### src/rtl/cpu_pkg.sv
// Shared CPU types and constants for the writeback path.
package cpu_pkg;

    localparam int unsigned REG_ADDR_W    = 5;
    localparam int unsigned REG_DATA_W    = 32;
    localparam int unsigned WB_FIFO_DEPTH = 4;

    localparam logic [REG_ADDR_W-1:0] REG_ZERO = 5'd0;

    // One register-file write: destination and data.
    typedef struct packed {
        logic [REG_ADDR_W-1:0] addr;
        logic [REG_DATA_W-1:0] data;
    } wb_entry_t;

endpackage : cpu_pkg

### src/rtl/wb_fifo.sv
// Small circular buffer holding LSU results that lost arbitration.
module wb_fifo
    import cpu_pkg::*;
#(
    parameter int unsigned DEPTH = WB_FIFO_DEPTH
) (
    input  logic                     clk_i,
    input  logic                     rst_i,
    input  logic                     push_i,
    input  wb_entry_t                push_entry_i,
    input  logic                     pop_i,
    output logic                     full_o,
    output logic                     empty_o,
    output logic [$clog2(DEPTH):0]   count_o,
    output wb_entry_t                head_o
);

    localparam int unsigned PTR_W = $clog2(DEPTH);
    localparam int unsigned CNT_W = PTR_W + 1;

    wb_entry_t            mem_q [DEPTH];
    logic [PTR_W-1:0]     wr_ptr_q, wr_ptr_d;
    logic [PTR_W-1:0]     rd_ptr_q, rd_ptr_d;
    logic [CNT_W-1:0]     count_q,  count_d;
    logic                 push_ok;
    logic                 pop_ok;

    assign full_o  = (count_q == CNT_W'(DEPTH));
    assign empty_o = (count_q == '0);
    assign count_o = count_q;
    assign head_o  = mem_q[rd_ptr_q];

    // Ignore illegal push-when-full / pop-when-empty so state can never corrupt.
    assign push_ok = push_i && !full_o;
    assign pop_ok  = pop_i  && !empty_o;

    // Pointer and occupancy next-state; pointers wrap naturally at DEPTH.
    always_comb begin
        wr_ptr_d = wr_ptr_q;
        rd_ptr_d = rd_ptr_q;
        count_d  = count_q;
        if (push_ok) wr_ptr_d = wr_ptr_q + PTR_W'(1);
        if (pop_ok)  rd_ptr_d = rd_ptr_q + PTR_W'(1);
        case ({push_ok, pop_ok})
            2'b10:   count_d = count_q + CNT_W'(1);
            2'b01:   count_d = count_q - CNT_W'(1);
            default: count_d = count_q;
        endcase
    end

    // Pointer and occupancy registers.
    always_ff @(posedge clk_i or posedge rst_i) begin
        if (rst_i) begin
            wr_ptr_q <= '0;
            rd_ptr_q <= '0;
            count_q  <= '0;
        end else begin
            wr_ptr_q <= wr_ptr_d;
            rd_ptr_q <= rd_ptr_d;
            count_q  <= count_d;
        end
    end

    // Entry storage; contents are meaningless while count is zero, so no reset.
    always_ff @(posedge clk_i) begin
        if (push_ok) mem_q[wr_ptr_q] <= push_entry_i;
    end

endmodule : wb_fifo

### src/rtl/wb_arbiter.sv
// Merges ALU and LSU results onto the single register-file write port.
module wb_arbiter
    import cpu_pkg::*;
#(
    parameter int unsigned FIFO_DEPTH = WB_FIFO_DEPTH
) (
    input  logic                        clk_i,
    input  logic                        rst_i,
    input  logic                        alu_valid_i,
    input  logic [4:0]                  alu_rd_addr_i,
    input  logic [31:0]                 alu_rd_data_i,
    input  logic                        lsu_valid_i,
    input  logic [4:0]                  lsu_rd_addr_i,
    input  logic [31:0]                 lsu_rd_data_i,
    output logic                        lsu_ready_o,
    output logic                        rd_wren_o,
    output logic [4:0]                  rd_addr_o,
    output logic [31:0]                 rd_data_o,
    output logic [$clog2(FIFO_DEPTH):0] fifo_count_o
);

    localparam int unsigned CNT_W = $clog2(FIFO_DEPTH) + 1;

    wb_entry_t          alu_entry;
    wb_entry_t          lsu_entry;
    wb_entry_t          head_entry;
    wb_entry_t          rd_q, rd_d;
    logic               rd_wren_q, rd_wren_d;
    logic               rst_done_q;
    logic               fifo_full;
    logic               fifo_empty;
    logic [CNT_W-1:0]   fifo_count;
    logic               fifo_push;
    logic               fifo_pop;
    logic               alu_live;
    logic               lsu_live;

    assign alu_entry = '{addr: alu_rd_addr_i, data: alu_rd_data_i};
    assign lsu_entry = '{addr: lsu_rd_addr_i, data: lsu_rd_data_i};

    // Ready comes only from registers; held low until the first edge after reset.
    assign lsu_ready_o = rst_done_q && !fifo_full;

    // x0 results are accepted but treated as if they never arrived.
    assign alu_live = alu_valid_i && (alu_rd_addr_i != REG_ZERO);
    assign lsu_live = lsu_valid_i && lsu_ready_o && (lsu_rd_addr_i != REG_ZERO);

    // Fixed priority: live ALU, then buffered load, then bypassed load.
    always_comb begin
        rd_wren_d = 1'b0;
        rd_d      = rd_q;
        fifo_push = 1'b0;
        fifo_pop  = 1'b0;
        if (alu_live) begin
            rd_wren_d = 1'b1;
            rd_d      = alu_entry;
            fifo_push = lsu_live;
        end else if (!fifo_empty) begin
            rd_wren_d = 1'b1;
            rd_d      = head_entry;
            fifo_pop  = 1'b1;
            fifo_push = lsu_live;
        end else if (lsu_live) begin
            rd_wren_d = 1'b1;
            rd_d      = lsu_entry;
        end
    end

    // Write-port output register; address/data hold when nothing is selected.
    always_ff @(posedge clk_i or posedge rst_i) begin
        if (rst_i) begin
            rd_wren_q  <= 1'b0;
            rd_q       <= '0;
            rst_done_q <= 1'b0;
        end else begin
            rd_wren_q  <= rd_wren_d;
            rd_q       <= rd_d;
            rst_done_q <= 1'b1;
        end
    end

    wb_fifo #(
        .DEPTH (FIFO_DEPTH)
    ) u_fifo (
        .clk_i        (clk_i),
        .rst_i        (rst_i),
        .push_i       (fifo_push),
        .push_entry_i (lsu_entry),
        .pop_i        (fifo_pop),
        .full_o       (fifo_full),
        .empty_o      (fifo_empty),
        .count_o      (fifo_count),
        .head_o       (head_entry)
    );

    assign rd_wren_o    = rd_wren_q;
    assign rd_addr_o    = rd_q.addr;
    assign rd_data_o    = rd_q.data;
    assign fifo_count_o = fifo_count;

endmodule : wb_arbiter

### config.mk
export PLATFORM = asap7
export DESIGN_NAME = wb_arbiter
export DESIGN_NICKNAME = d
export VERILOG_FILES = /design/src/rtl/cpu_pkg.sv /design/src/rtl/wb_fifo.sv /design/src/rtl/wb_arbiter.sv
export SDC_FILE = /design/constraint.sdc
export NUM_CORES = 1
export LEC_CHECK = 0
export BUFFER_PORTS_ARGS = -buffer_cell BUFx2_ASAP7_75t_R
export CAP_MARGIN = 30
export CORE_MARGIN = 1
export CORE_UTILIZATION = 60
export CORNER = TC
export CTS_CLUSTER_DIAMETER = 5
export DETAILED_ROUTE_END_ITERATION = 12
export HOLD_SLACK_MARGIN = 6.0
export PLACE_DENSITY = 0.8
export SETUP_SLACK_MARGIN = 20.0
export SLEW_MARGIN = 20
export SYNTH_ARGS = -nofsm -noshare
export SYNTH_HDL_FRONTEND = slang
export SYNTH_SLANG_ARGS = --single-unit
### constraint.sdc
# times in ps, capacitances in fF
create_clock -name clk_i -period 730 [get_ports clk_i]
set_input_delay 146 -clock clk_i [delete_from_list [all_inputs] [get_ports clk_i]]
set_output_delay 146 -clock clk_i [all_outputs]
set_load 2 [all_outputs]
==> results of run 1 <==
[power by group through the flow]
| stage | combinational, mW | sequential, mW | clock (mW) |
|---|---|---|---|
| after floorplan | 0.689 | 0.695 | 0 |
| after global placement | 0.754 | 0.708 | 0 |
| after detailed placement | 0.761 | 0.709 | 0 |
| after CTS | 0.765 | 0.699 | 0.275 |
| after global routing | 0.800 | 0.708 | 0.283 |
| final | 0.765 | 0.699 | 0.274 |
[Yosys cell counts]
cell type	n	area share
NOR2x1_ASAP7_75t_R	3	0.0019
XNOR2x2_ASAP7_75t_R	5	0.0058
OA21x2_ASAP7_75t_R	244	0.18
AO32x1_ASAP7_75t_R	36	0.030
INVx1_ASAP7_75t_R	120	0.038
OR4x1_ASAP7_75t_R	3	0.0022
BUFx2_ASAP7_75t_R	67	0.035
TIEHIx1_ASAP7_75t_R	1	0.00032
AO31x2_ASAP7_75t_R	1	0.0017
BUFx3_ASAP7_75t_R	5	0.0032
AND2x4_ASAP7_75t_R	1	0.0011
DFFASRHQNx1_ASAP7_75t_R	46	0.13
BUFx12f_ASAP7_75t_R	2	0.0038
AND2x2_ASAP7_75t_R	6	0.0038
NAND2x1_ASAP7_75t_R	224	0.14
NAND3x1_ASAP7_75t_R	1	0.0012
OA211x2_ASAP7_75t_R	75	0.063
DFFHQNx1_ASAP7_75t_R	148	0.31
BUFx6f_ASAP7_75t_R	14	0.015
OR3x1_ASAP7_75t_R	37	0.023
AOI21x1_ASAP7_75t_R	3	0.0025
AND3x1_ASAP7_75t_R	1	0.00063
OR5x1_ASAP7_75t_R	6	0.0050
OAI21x1_ASAP7_75t_R	1	0.00084
AO211x2_ASAP7_75t_R	1	0.0017
INVx2_ASAP7_75t_R	1	0.00042
AO21x1_ASAP7_75t_R	2	0.0013
[sequential cells by signal (all words and copies together), names as in the netlist]
register and count:
rd_addr_o 5, rd_data_o 32, rd_wren_o 1, u_fifo.mem_q 148
u_fifo.wr_ptr_q 2, u_fifo.count_o 3, u_fifo.rd_ptr_q 2, rst_done_q 1
[area by class of cell]
class | count | area share
Multi-Input combinational cell | 650 | 0.425
Sequential cell | 194 | 0.398
Timing Repair Buffer | 137 | 0.0681
Inverter | 121 | 0.0350
Clock buffer | 26 | 0.0347
Tap cell | 110 | 0.0211
Tie cell | 47 | 0.0135
Clock inverter | 6 | 0.00421
[worst max-delay path: stages, from the launching register on]
cell,delay (ps)
DFFASRHQNx1_ASAP7_75t_R,142
NAND3x1_ASAP7_75t_R,67
AOI21x1_ASAP7_75t_R,18
BUFx3_ASAP7_75t_R,36
OR5x1_ASAP7_75t_R,120
BUFx6f_ASAP7_75t_R,63
NAND2x1_ASAP7_75t_R,22
OA21x2_ASAP7_75t_R,24
[logic make-up after synthesis]
logic type,after synthesis,share of synthesized area
buf+inv,209,0.0952
other cells,1,0.000316
flops,194,0.437
compound gates,363,0.281
simple gates,282,0.180
xor+xnor,5,0.00579
[worst paths after layout]
| check | start | cells past startpoint | end |
|---|---|---|---|
| setup / recovery | u_fifo.count_o[2]$_DFFE_PP0P_ | 7 | u_fifo.mem_q[3][27]$_DFFE_PP_ |
| hold / removal | u_fifo.mem_q[2][33]$_DFFE_PP_ | 2 | u_fifo.mem_q[2][33]$_DFFE_PP_ |
| setup reg to reg | u_fifo.count_o[2]$_DFFE_PP0P_ | 7 | u_fifo.mem_q[3][27]$_DFFE_PP_ |
| hold reg to reg | u_fifo.mem_q[2][33]$_DFFE_PP_ | 2 | u_fifo.mem_q[2][33]$_DFFE_PP_ |
| max in group asynchronous | rst_i | 2 | u_fifo.rd_ptr_q[1]$_DFFE_PP0P_ |
| min in group asynchronous | rst_i | 2 | rd_data_o[25]$_DFFE_PP0P_ |
[per-stage QoR]
stage | power (mW) | hold WS [ps]
after floorplan | 1.38 | 63.8
after global placement | 1.46 | 65.3
after detailed placement | 1.47 | 65.2
after CTS | 1.74 | 65.7
after global routing | 1.79 | 67.2
final | 1.74 | 65.6
[layer usage]
layer / share of wire / vias to the layer above
M1: - / 3719
M2: 0.38 / 5424
M3: 0.48 / 635
M4: 0.11 / 94
M5: 0.029 / 0
M6: 0 / 0
M7: 0 / -
==> impl_metrics.prom, run 1 <==
# TYPE chip_impl_metric gauge
chip_impl_info{name="status",value="completed"} 1
chip_impl_metric{name="dr.first_iter.drc_count",unit=""} 209
chip_impl_metric{name="timing_worst_slew_pin_value",unit="ps"} 232
chip_impl_metric{name="count_of_nets_left_with_antenna_violations_after_detail_routing",unit=""} 0
chip_impl_metric{name="max_transition_margin",unit=""} 0.274
chip_impl_metric{name="clk_latency",unit="ps"} 91
chip_impl_metric{name="total_switching_power",unit="mW"} 0.561
chip_impl_metric{name="netlist_area",unit="sq um"} 139
chip_impl_metric{name="synth.yosys.warnings",unit=""} 1
chip_impl_metric{name="pin_count_of_the_biggest_net_entering_global_routing",unit=""} 93
chip_impl_metric{name="synthesis_to_layout_area_growth",unit="%"} 9.85
chip_impl_metric{name="floorplan.rows",unit=""} 55
chip_impl_metric{name="cts_setup_buffers",unit=""} 0
chip_impl_metric{name="layout_utilization",unit=""} 0.678
chip_impl_metric{name="m3WireLength",unit="um"} 1370
chip_impl_metric{name="numCtsBuffers",unit=""} 17
chip_impl_metric{name="m3_usage",unit=""} 0.228
chip_impl_metric{name="drv_slew",unit=""} 0
chip_impl_metric{name="crit_fanout",unit=""} 40
chip_impl_metric{name="cts_max_path_buffers",unit=""} 2
chip_impl_metric{name="comb_power_share",unit=""} 0.440
chip_impl_info{name="cts_tree",value="built"} 1
chip_impl_metric{name="share_seq_of_total_power",unit=""} 0.402
chip_impl_metric{name="clock_sink_count",unit=""} 194
chip_impl_metric{name="grt_pass1_vias",unit=""} 8763
chip_impl_metric{name="cp.required",unit="ps"} 800
chip_impl_metric{name="route.detailed.drc",unit=""} 0
chip_impl_metric{name="grt_util_m2",unit=""} 0.279
chip_impl_metric{name="route.vias.total",unit=""} 9872
chip_impl_metric{name="grtUsageTotal",unit=""} 0.116
chip_impl_metric{name="syn_area_per_cell",unit="sq um"} 0.132
chip_impl_metric{name="rrSetupSlack",unit="ps"} 195
chip_impl_metric{name="synth.ff_latch_count",unit=""} 194
chip_impl_metric{name="power.switching_fraction",unit=""} 0.323
chip_impl_metric{name="placedCellCount",unit=""} 1259
chip_impl_info{name="path_class",value="flip-flop to flip-flop"} 1
chip_impl_metric{name="setup_ws",unit="ps"} 195
chip_impl_info{name="rsz0062_at_grt",value="false"} 1
chip_impl_metric{name="hpwlAfterDp",unit="um"} 1720
chip_impl_metric{name="worst_clock_skew",unit="ps"} 11.9
chip_impl_metric{name="crit_arrival",unit="ps"} 605
chip_impl_metric{name="cts_clock_pin_slew_for_the_worst_setup_and_hold_paths",unit="ps"} 20
chip_impl_metric{name="upper_clock_frequency_limit",unit="MHz"} 1870
chip_impl_metric{name="max-cap-violations",unit=""} 0
chip_impl_metric{name="hold_viol_final",unit=""} 0
chip_impl_info{name="layout.cells.most_common",value="OA21x2_ASAP7_75t_R"} 1
chip_impl_metric{name="port_buffers",unit=""} 119
chip_impl_metric{name="post_synth_inst_count",unit=""} 1054
chip_impl_metric{name="cts_resized",unit=""} 0
chip_impl_metric{name="internal-power",unit="mW"} 1.18
chip_impl_metric{name="final_area",unit="sq um"} 152
chip_impl_metric{name="htree_levels",unit=""} 4
chip_impl_metric{name="post-route-min-period",unit="ps"} 535
chip_impl_metric{name="wl_m2",unit="um"} 1090
chip_impl_metric{name="area_of_the_multi_input_gates",unit="sq um"} 64.8
chip_impl_metric{name="power.density_cell_area",unit="nW/um^2"} 11400
chip_impl_metric{name="setup_viol",unit=""} 0
chip_impl_metric{name="groute.layer.m4.usage",unit=""} 0.0317
chip_impl_metric{name="postCtsHoldBufs",unit=""} 0
chip_impl_metric{name="synth-seq-area-share",unit=""} 0.437
chip_impl_metric{name="die-width",unit="um"} 17.2
chip_impl_metric{name="fin_nets",unit=""} 1246
chip_impl_info{name="kind_of_capture_point_of_the_worst_setup_path",value="flip-flop"} 1
chip_impl_metric{name="grt_first_pass_wirelength",unit="um"} 4450
chip_impl_metric{name="power.ir.vdd_worst",unit="uV"} 3670
chip_impl_info{name="most-common-layout-cells",value="OA21x2_ASAP7_75t_R (244), NAND2x1_ASAP7_75t_R (224), DFFHQNx1_ASAP7_75t_R (148)"} 1
chip_impl_metric{name="yosysUniqueCellTypes",unit=""} 27
chip_impl_metric{name="place_congestion",unit=""} 0.546
chip_impl_metric{name="dpl_cell_area",unit="sq um"} 146
chip_impl_info{name="hold_class",value="flip-flop to flip-flop"} 1
chip_impl_metric{name="pre_cts_ws",unit="ps"} 213
chip_impl_metric{name="nFillCells",unit=""} 1155
chip_impl_metric{name="overflow",unit=""} 0
chip_impl_metric{name="initial_utilization",unit=""} 0.617
chip_impl_metric{name="drt_first_pass_iters",unit=""} 4
chip_impl_metric{name="final_tns_setup",unit="ps"} 0
chip_impl_info{name="globalRoute.busiestLayer",value="M2"} 1
chip_impl_info{name="clock_tree.root_cell",value="BUFx4_ASAP7_75t_R"} 1
chip_impl_metric{name="final_cells",unit=""} 1291
chip_impl_metric{name="wl_per_cell",unit="um"} 2.20
chip_impl_info{name="worstSetupStartpointType",value="flip-flop"} 1
chip_impl_metric{name="insertedDiodeCount",unit=""} 0
chip_impl_metric{name="regArea",unit="sq um"} 60.6
chip_impl_metric{name="fp.dieH",unit="um"} 17.2
chip_impl_metric{name="design.die.area",unit="sq um"} 296
chip_impl_metric{name="routed_via_density",unit=""} 7.65
chip_impl_metric{name="num_io_pins",unit=""} 120
chip_impl_metric{name="wirelength",unit="um"} 2840
chip_impl_metric{name="drive_above_1_share",unit=""} 0.428
chip_impl_metric{name="cellLeakagePower",unit="nW"} 118
chip_impl_metric{name="power_frac_clock",unit=""} 0.158
chip_impl_metric{name="m4WireLength",unit="um"} 308
chip_impl_metric{name="placeableCoreArea",unit="sq um"} 225
chip_impl_metric{name="layout_worst_path_cycle_share",unit=""} 0.733
Note: power is estimated with default switching activity, not from simulation.
==> inputs of run 2 (changes only) <==
--- a/config.mk
+++ b/config.mk
@@ -5,6 +5,7 @@
 export SDC_FILE = /design/constraint.sdc
 export NUM_CORES = 1
 export LEC_CHECK = 0
+export ABC_AREA = 1
 export BUFFER_PORTS_ARGS = -buffer_cell BUFx2_ASAP7_75t_R
 export CAP_MARGIN = 30
 export CORE_MARGIN = 1
@@ -13,7 +14,7 @@
 export CTS_CLUSTER_DIAMETER = 5
 export DETAILED_ROUTE_END_ITERATION = 12
 export HOLD_SLACK_MARGIN = 6.0
-export PLACE_DENSITY = 0.8
+export PLACE_DENSITY = 0.79
 export SETUP_SLACK_MARGIN = 20.0
 export SLEW_MARGIN = 20
 export SYNTH_ARGS = -nofsm -noshare
==> constraint.sdc (replaced) <==
# times in ps, capacitances in fF
create_clock -name clk_i -period 560 [get_ports clk_i]
set_input_delay 112 -clock clk_i [delete_from_list [all_inputs] [get_ports clk_i]]
set_output_delay 112 -clock clk_i [all_outputs]
set_load 2 [all_outputs]
==> impl_metrics.prom, run 2 <==
# TYPE chip_impl_metric gauge
chip_impl_info{name="status",value="completed"} 1
chip_impl_metric{name="clk_latency",unit="ps"} 88
chip_impl_metric{name="crit_arrival",unit="ps"} 521
chip_impl_info{name="globalRoute.busiestLayer",value="M2"} 1
chip_impl_metric{name="routed_via_density",unit=""} 7.64
chip_impl_metric{name="synth_async_sr_flop_share",unit=""} 0.237
chip_impl_metric{name="rrSetupSlack",unit="ps"} 111
chip_impl_metric{name="overflow",unit=""} 0
chip_impl_metric{name="placeableCoreArea",unit="sq um"} 275
chip_impl_metric{name="grt_first_pass_wirelength",unit="um"} 5810
chip_impl_metric{name="power.switching_fraction",unit=""} 0.424
chip_impl_metric{name="setup_viol",unit=""} 0
chip_impl_metric{name="syn_area_per_cell",unit="sq um"} 0.123
chip_impl_info{name="ys_dominant_reg_cell",value="DFFHQNx1_ASAP7_75t_R"} 1
chip_impl_metric{name="cp.required",unit="ps"} 632
chip_impl_metric{name="upper_clock_frequency_limit",unit="MHz"} 2230
chip_impl_metric{name="max_transition_margin",unit=""} 0.202
chip_impl_metric{name="wirelength",unit="um"} 3750
chip_impl_metric{name="num_io_pins",unit=""} 120
chip_impl_metric{name="comb_power_share",unit=""} 0.510
chip_impl_metric{name="design.die.area",unit="sq um"} 352
chip_impl_metric{name="route.vias.total",unit=""} 12300
chip_impl_metric{name="cellLeakagePower",unit="nW"} 133
chip_impl_metric{name="timing.critical_path.slowest_cell_delay",unit="ps"} 84
chip_impl_metric{name="fp.dieH",unit="um"} 18.8
chip_impl_metric{name="fin_nets",unit=""} 1549
chip_impl_metric{name="yosysUniqueCellTypes",unit=""} 29
chip_impl_metric{name="m3_usage",unit=""} 0.290
chip_impl_info{name="critical-path-top-cell-by-count",value="NAND2x2_ASAP7_75t_R"} 1
chip_impl_metric{name="internal-power",unit="mW"} 1.52
chip_impl_metric{name="clock_sink_count",unit=""} 194
chip_impl_metric{name="synth.ff_latch_count",unit=""} 194
chip_impl_metric{name="post-route-min-period",unit="ps"} 449
chip_impl_metric{name="htree_levels",unit=""} 4
chip_impl_metric{name="count_of_nets_left_with_antenna_violations_after_detail_routing",unit=""} 0
chip_impl_info{name="layout.cells.most_common",value="INVx1_ASAP7_75t_R"} 1
chip_impl_metric{name="numCtsBuffers",unit=""} 17
chip_impl_info{name="path_class",value="flip-flop to flip-flop"} 1
chip_impl_metric{name="grtUsageTotal",unit=""} 0.130
chip_impl_info{name="cts_tree",value="built"} 1
chip_impl_metric{name="post_synth_inst_count",unit=""} 1367
chip_impl_info{name="cell_chain_critical_path",value="AND2x4 -> AOI21x1 -> NAND2x2 -> NOR2x2 -> NAND2x2 -> BUFx6f -> OAI21x1 -> NAND2x2"} 1
chip_impl_metric{name="hpwlAfterDp",unit="um"} 2430
chip_impl_metric{name="largest_reg_flops",unit=""} 148
chip_impl_metric{name="power_frac_clock",unit=""} 0.143
chip_impl_metric{name="power.density_cell_area",unit="nW/um^2"} 14400
chip_impl_info{name="cp-endpoint",value="u_fifo.mem_q[3][8]$_DFFE_PP_"} 1
chip_impl_metric{name="drv_slew",unit=""} 0
chip_impl_metric{name="synthesis_to_layout_area_growth",unit="%"} 8.66
chip_impl_info{name="worstReg2RegStart",value="u_fifo.count_o[0]$_DFFE_PP0P_"} 1
chip_impl_info{name="post-synth-top-count-cell",value="INVx1_ASAP7_75t_R"} 1
chip_impl_info{name="yosys-top-cells-count",value="INVx1_ASAP7_75t_R (201), AO21x1_ASAP7_75t_R (195), NAND2x1_ASAP7_75t_R (173)"} 1
chip_impl_metric{name="total_switching_power",unit="mW"} 1.12
chip_impl_metric{name="cts_max_path_buffers",unit=""} 2
chip_impl_metric{name="reg2reg_depth",unit=""} 8
chip_impl_metric{name="port_buffers",unit=""} 119
chip_impl_info{name="synth_top_cells_by_area",value="DFFHQNx1_ASAP7_75t_R (26%), DFFASRHQNx1_ASAP7_75t_R (10%), AO21x1_ASAP7_75t_R (10%)"} 1
chip_impl_metric{name="drt_first_pass_iters",unit=""} 4
chip_impl_metric{name="max-cap-violations",unit=""} 0
chip_impl_info{name="reg2reg_to",value="u_fifo.mem_q[3][8]$_DFFE_PP_"} 1
chip_impl_metric{name="yosysTopAreaCellShare",unit=""} 0.256
chip_impl_metric{name="cts_resized",unit=""} 0
chip_impl_info{name="yosys.area.top_type",value="DFFHQNx1_ASAP7_75t_R"} 1
chip_impl_metric{name="timing_worst_slew_pin_value",unit="ps"} 255
chip_impl_metric{name="crit_fanout",unit=""} 28
chip_impl_metric{name="final.hold.worst_slack",unit="ps"} 54.5
chip_impl_metric{name="grt_util_m2",unit=""} 0.290
chip_impl_metric{name="floorplan.rows",unit=""} 61
chip_impl_info{name="timing.critical_path.from",value="u_fifo.count_o[0]$_DFFE_PP0P_"} 1
chip_impl_metric{name="dr.first_iter.drc_count",unit=""} 207
chip_impl_metric{name="cts_setup_buffers",unit=""} 0
chip_impl_info{name="kind_of_capture_point_of_the_worst_setup_path",value="flip-flop"} 1
chip_impl_metric{name="final_tns_setup",unit="ps"} 0
chip_impl_metric{name="place_congestion",unit=""} 0.553
chip_impl_info{name="library_cell_contributing_the_largest_single_delay_on_the_critical_path",value="NAND2x2_ASAP7_75t_R"} 1
chip_impl_metric{name="synth-seq-area-share",unit=""} 0.360
chip_impl_metric{name="share_seq_of_total_power",unit=""} 0.347
chip_impl_metric{name="setup_ws",unit="ps"} 111
chip_impl_info{name="most-common-layout-cells",value="INVx1_ASAP7_75t_R (199), AO21x1_ASAP7_75t_R (195), NAND2x1_ASAP7_75t_R (173)"} 1
chip_impl_metric{name="power.ir.vdd_worst",unit="uV"} 13900
chip_impl_metric{name="postCtsHoldBufs",unit=""} 0
chip_impl_metric{name="dpl_cell_area",unit="sq um"} 177
chip_impl_info{name="worstSetupStartpointType",value="flip-flop"} 1
chip_impl_info{name="hold_class",value="primary input to flip-flop"} 1
chip_impl_metric{name="min_delay_path_depth",unit=""} 3
chip_impl_metric{name="wl_per_cell",unit="um"} 2.34
chip_impl_metric{name="pin_count_of_the_biggest_net_entering_global_routing",unit=""} 76
chip_impl_metric{name="drive_above_1_share",unit=""} 0.157
chip_impl_metric{name="initial_utilization",unit=""} 0.613
chip_impl_metric{name="die-width",unit="um"} 18.8
chip_impl_metric{name="hold_viol_final",unit=""} 0
chip_impl_metric{name="groute.layer.m4.usage",unit=""} 0.0250
chip_impl_metric{name="netlist_area",unit="sq um"} 168
chip_impl_info{name="clock_tree.root_cell",value="BUFx4_ASAP7_75t_R"} 1
chip_impl_metric{name="route.detailed.drc",unit=""} 0
chip_impl_metric{name="synth.yosys.warnings",unit=""} 1
chip_impl_metric{name="final_area",unit="sq um"} 183
chip_impl_metric{name="worst_clock_skew",unit="ps"} 6.95
chip_impl_metric{name="insertedDiodeCount",unit=""} 0
chip_impl_info{name="rsz0062_at_grt",value="false"} 1
chip_impl_metric{name="layout_worst_path_cycle_share",unit=""} 0.802
chip_impl_metric{name="pre_cts_ws",unit="ps"} 74.7
chip_impl_metric{name="grt_pass1_vias",unit=""} 11400
chip_impl_info{name="reg_with_most_ffs",value="u_fifo.mem_q"} 1
chip_impl_metric{name="cts_clock_pin_slew_for_the_worst_setup_and_hold_paths",unit="ps"} 20
## run 2: worst min-delay path by stage
stage                                  startpoint                       endpoint  slack, ps
floorplan           u_fifo.mem_q[2][11]$_DFFE_PP_  u_fifo.mem_q[2][11]$_DFFE_PP_         61
global placement    u_fifo.mem_q[2][16]$_DFFE_PP_  u_fifo.mem_q[2][16]$_DFFE_PP_         62
detailed placement  u_fifo.mem_q[2][36]$_DFFE_PP_  u_fifo.mem_q[2][36]$_DFFE_PP_         63
CTS                             lsu_rd_data_i[15]  u_fifo.mem_q[2][15]$_DFFE_PP_         53
global route                    lsu_rd_data_i[17]  u_fifo.mem_q[2][17]$_DFFE_PP_         51
finish                          lsu_rd_data_i[15]  u_fifo.mem_q[2][15]$_DFFE_PP_         54
## run 2: cell families after synthesis
group / synth area share
buffers and inverters: 0.106
AO/OA/AOI/OAI: 0.254
other: 0.000260
flip-flops: 0.360
XOR/XNOR: 0.00666
AND/OR/NAND/NOR: 0.274
## run 2: per-stage QoR
stage | util | power [mW] | cells
2_1_floorplan | - | 2.09 | 1413
3_3_place_gp | 0.643 | 2.25 | 1573
3_5_place_dp | 0.644 | 2.27 | 1574
4_1_cts | 0.666 | 2.63 | 1606
5_1_grt | 0.666 | 2.72 | 1606
6_report | 0.666 | 2.63 | 1606
## run 2: critical path: cells and delay by family (launching register included)
kind	cells	cell delay (ps)
and+or+nand+nor	5	240
DFF	1	81
buffers and inverters	1	48
AOI/OAI and AO/OA	2	39
## run 2: layer usage
layer  wire length, um  part of all wire
M2                1250              0.33
M3                1990              0.53
M4                 406              0.11
M5                 107             0.029
M6                   0                 0
M7                   0                 0
## run 2: cell type report
class	count	area, sq um
flip-flops and latches	194	60.6
well taps	122	3.56
clock inverters	8	0.671
clock buffers	24	5.51
multi-input cells	861	90.0
tie cells	47	2.06
repair buffers	148	11.7
inverters	202	8.94
fillers	1492	91.8
## run 2: power groups by stage
| stage | clock network [mW] | registers (mW) | logic, mW |
|---|---|---|---|
| detailed placement | 0 | 0.930 | 1.34 |
| global route | 0.387 | 0.925 | 1.40 |
| finish | 0.377 | 0.915 | 1.34 |
| CTS | 0.375 | 0.915 | 1.34 |
| global placement | 0 | 0.927 | 1.32 |
| floorplan | 0 | 0.909 | 1.18 |
==> inputs of run 3 (changes only) <==
--- a/config.mk
+++ b/config.mk
@@ -9,12 +9,12 @@
 export BUFFER_PORTS_ARGS = -buffer_cell BUFx2_ASAP7_75t_R
 export CAP_MARGIN = 30
 export CORE_MARGIN = 1
-export CORE_UTILIZATION = 60
+export CORE_UTILIZATION = 55
 export CORNER = TC
 export CTS_CLUSTER_DIAMETER = 5
 export DETAILED_ROUTE_END_ITERATION = 12
 export HOLD_SLACK_MARGIN = 6.0
-export PLACE_DENSITY = 0.79
+export PLACE_DENSITY = 0.76
 export SETUP_SLACK_MARGIN = 20.0
 export SLEW_MARGIN = 20
 export SYNTH_ARGS = -nofsm -noshare
==> constraint.sdc (replaced) <==
# times in ps, capacitances in fF
create_clock -name clk_i -period 390 [get_ports clk_i]
set_input_delay 78 -clock clk_i [delete_from_list [all_inputs] [get_ports clk_i]]
set_output_delay 78 -clock clk_i [all_outputs]
set_load 2 [all_outputs]
==> impl_metrics.prom, run 3 (synthesis results as in run 2) <==
# TYPE chip_impl_metric gauge
chip_impl_info{name="hold_class",value="primary input to flip-flop"} 1
chip_impl_metric{name="layout_worst_path_cycle_share",unit=""} 0.984
chip_impl_metric{name="clock_sink_count",unit=""} 194
chip_impl_metric{name="largest_reg_flops",unit=""} 148
chip_impl_metric{name="place_congestion",unit=""} 0.550
chip_impl_metric{name="drive_above_1_share",unit=""} 0.163
chip_impl_metric{name="power.density_cell_area",unit="nW/um^2"} 20600
chip_impl_metric{name="m4WireLength",unit="um"} 354
chip_impl_metric{name="timing_worst_slew_pin_value",unit="ps"} 225
chip_impl_metric{name="cts_max_path_buffers",unit=""} 2
chip_impl_metric{name="insertedDiodeCount",unit=""} 0
chip_impl_info{name="rsz0062_at_grt",value="false"} 1
chip_impl_metric{name="hpwlAfterDp",unit="um"} 2420
chip_impl_metric{name="grt_pass1_vias",unit=""} 11500
chip_impl_metric{name="wl_per_cell",unit="um"} 2.27
chip_impl_metric{name="fin_nets",unit=""} 1559
chip_impl_metric{name="num_io_pins",unit=""} 120
chip_impl_info{name="worstSetupStartpointType",value="flip-flop"} 1
chip_impl_metric{name="max_transition_margin",unit=""} 0.297
chip_impl_metric{name="cp.required",unit="ps"} 461
chip_impl_metric{name="cellLeakagePower",unit="nW"} 136
chip_impl_metric{name="crit_fanout",unit=""} 74
chip_impl_metric{name="grt_first_pass_wirelength",unit="um"} 5830
chip_impl_metric{name="route.detailed.drc",unit=""} 0
chip_impl_metric{name="grtUsageTotal",unit=""} 0.118
chip_impl_metric{name="upper_clock_frequency_limit",unit="MHz"} 2610
chip_impl_info{name="reg_with_most_ffs",value="u_fifo.mem_q"} 1
chip_impl_info{name="path_class",value="flip-flop to flip-flop"} 1
chip_impl_metric{name="port_buffers",unit=""} 119
chip_impl_metric{name="die-width",unit="um"} 19.5
chip_impl_metric{name="postCtsHoldBufs",unit=""} 0
chip_impl_metric{name="layout_utilization",unit=""} 0.616
chip_impl_metric{name="initial_utilization",unit=""} 0.559
chip_impl_metric{name="wl_m2",unit="um"} 1250
chip_impl_metric{name="worst_clock_skew",unit="ps"} 7.17
chip_impl_metric{name="m3WireLength",unit="um"} 1950
chip_impl_info{name="kind_of_capture_point_of_the_worst_setup_path",value="flip-flop"} 1
chip_impl_metric{name="dr.first_iter.drc_count",unit=""} 317
chip_impl_metric{name="setup_viol",unit=""} 0
chip_impl_metric{name="crit_arrival",unit="ps"} 455
chip_impl_metric{name="floorplan.rows",unit=""} 64
chip_impl_metric{name="wirelength",unit="um"} 3680
chip_impl_metric{name="overflow",unit=""} 0
chip_impl_metric{name="placeableCoreArea",unit="sq um"} 301
chip_impl_info{name="most-common-layout-cells",value="INVx1_ASAP7_75t_R (199), AO21x1_ASAP7_75t_R (195), NAND2x1_ASAP7_75t_R (173)"} 1
chip_impl_info{name="status",value="completed"} 1
chip_impl_metric{name="fp.dieH",unit="um"} 19.5
chip_impl_info{name="clock_tree.root_cell",value="BUFx4_ASAP7_75t_R"} 1
chip_impl_metric{name="cts_clock_pin_slew_for_the_worst_setup_and_hold_paths",unit="ps"} 23
chip_impl_metric{name="numCtsBuffers",unit=""} 17
chip_impl_info{name="cts_tree",value="built"} 1
chip_impl_metric{name="power.ir.vdd_worst",unit="uV"} 9260
chip_impl_metric{name="drt_first_pass_iters",unit=""} 4
chip_impl_metric{name="post-route-min-period",unit="ps"} 384
chip_impl_metric{name="drv_slew",unit=""} 0
chip_impl_metric{name="htree_levels",unit=""} 4
chip_impl_info{name="layout.cells.most_common",value="INVx1_ASAP7_75t_R"} 1
chip_impl_metric{name="max-cap-violations",unit=""} 0
chip_impl_metric{name="route.vias.total",unit=""} 12100
chip_impl_metric{name="routed_via_density",unit=""} 7.46
chip_impl_metric{name="synthesis_to_layout_area_growth",unit="%"} 10.2
chip_impl_metric{name="count_of_nets_left_with_antenna_violations_after_detail_routing",unit=""} 0
chip_impl_metric{name="final_tns_setup",unit="ps"} 0
chip_impl_metric{name="clk_latency",unit="ps"} 88
chip_impl_metric{name="hold_viol_final",unit=""} 0
chip_impl_metric{name="pin_count_of_the_biggest_net_entering_global_routing",unit=""} 76
chip_impl_metric{name="design.die.area",unit="sq um"} 380
[run 3: metrics by stage]
stage | total power, mW | hold WS [ps] | worst slack, ps | instances | instance area [sq um]
after floorplan | 3.00 | 61.0 | 68.4 | 1413 | 170
after global placement | 3.25 | 62.4 | 43.0 | 1589 | 178
after detailed placement | 3.27 | 62.8 | 39.1 | 1589 | 178
after CTS | 3.83 | 18.6 | 39.2 | 1621 | 186
after global routing | 3.95 | 16.2 | 24.2 | 1622 | 186
final | 3.83 | 19.0 | 6.36 | 1622 | 186
[run 3: area by class of cell]
cell class                 instances  area [sq um]
clock buffer                      22          5.55
clock inverter                    10          1.72
fill                            1639           116
inverter                         202          8.94
multi-input combinational        861          90.0
sequential                       194          60.6
tap                              128          3.73
tie                               47          2.06
timing repair buffer             158          13.1
[run 3: worst max-delay path, cell delays in order (launching register included)]
cell                     delay, ps
DFFASRHQNx1_ASAP7_75t_R         78
AND2x4_ASAP7_75t_R              32
AOI21x1_ASAP7_75t_R             25
INVx1_ASAP7_75t_R               21
NOR2x2_ASAP7_75t_R              37
NAND2x1_ASAP7_75t_R             18
BUFx10_ASAP7_75t_R              35
OR3x1_ASAP7_75t_R               58
NAND2x1_ASAP7_75t_R             13
[run 3: layer usage]
metal,share of wire,GRT usage,up-vias
M7,0,0,-
M6,0,0,0
M5,0.032,0.0271,0
M4,0.096,0.0215,113
M3,0.53,0.260,781
M2,0.34,0.262,6591
M1,-,-,4621
[run 3: power by group]
| part | switching [mW] | total (mW) | internal [mW] |
|---|---|---|---|
| Clock | 0.246 | 0.570 | 0.324 |
| Combinational | 1.18 | 1.94 | 0.765 |
| Sequential | 0.191 | 1.31 | 1.12 |
| Total | 1.62 | 3.83 | 2.21 |
[run 3: final timing paths]
kind,start,endpoint,slack (ps),cells after the start
max,u_fifo.count_o[1]$_DFFE_PP0P_,u_fifo.mem_q[1][14]$_DFFE_PP_,6,8
min,lsu_rd_data_i[11],u_fifo.mem_q[2][11]$_DFFE_PP_,19,3
max reg2reg,u_fifo.count_o[1]$_DFFE_PP0P_,u_fifo.mem_q[1][14]$_DFFE_PP_,6,8
min reg2reg,u_fifo.mem_q[2][24]$_DFFE_PP_,u_fifo.mem_q[2][24]$_DFFE_PP_,63,3
max in group asynchronous,rst_i,rd_addr_o[3]$_DFFE_PP0P_,296,2
min in group asynchronous,rst_i,u_fifo.count_o[0]$_DFFE_PP0P_,36,2
[run 3: timing repair]
action / in CTS / in global routing
setup buffers: 0 / 1
hold endpoints to repair: 0 / 0
resized for setup: 0 / 0
endpoints found under the setup margin: 0 / 24
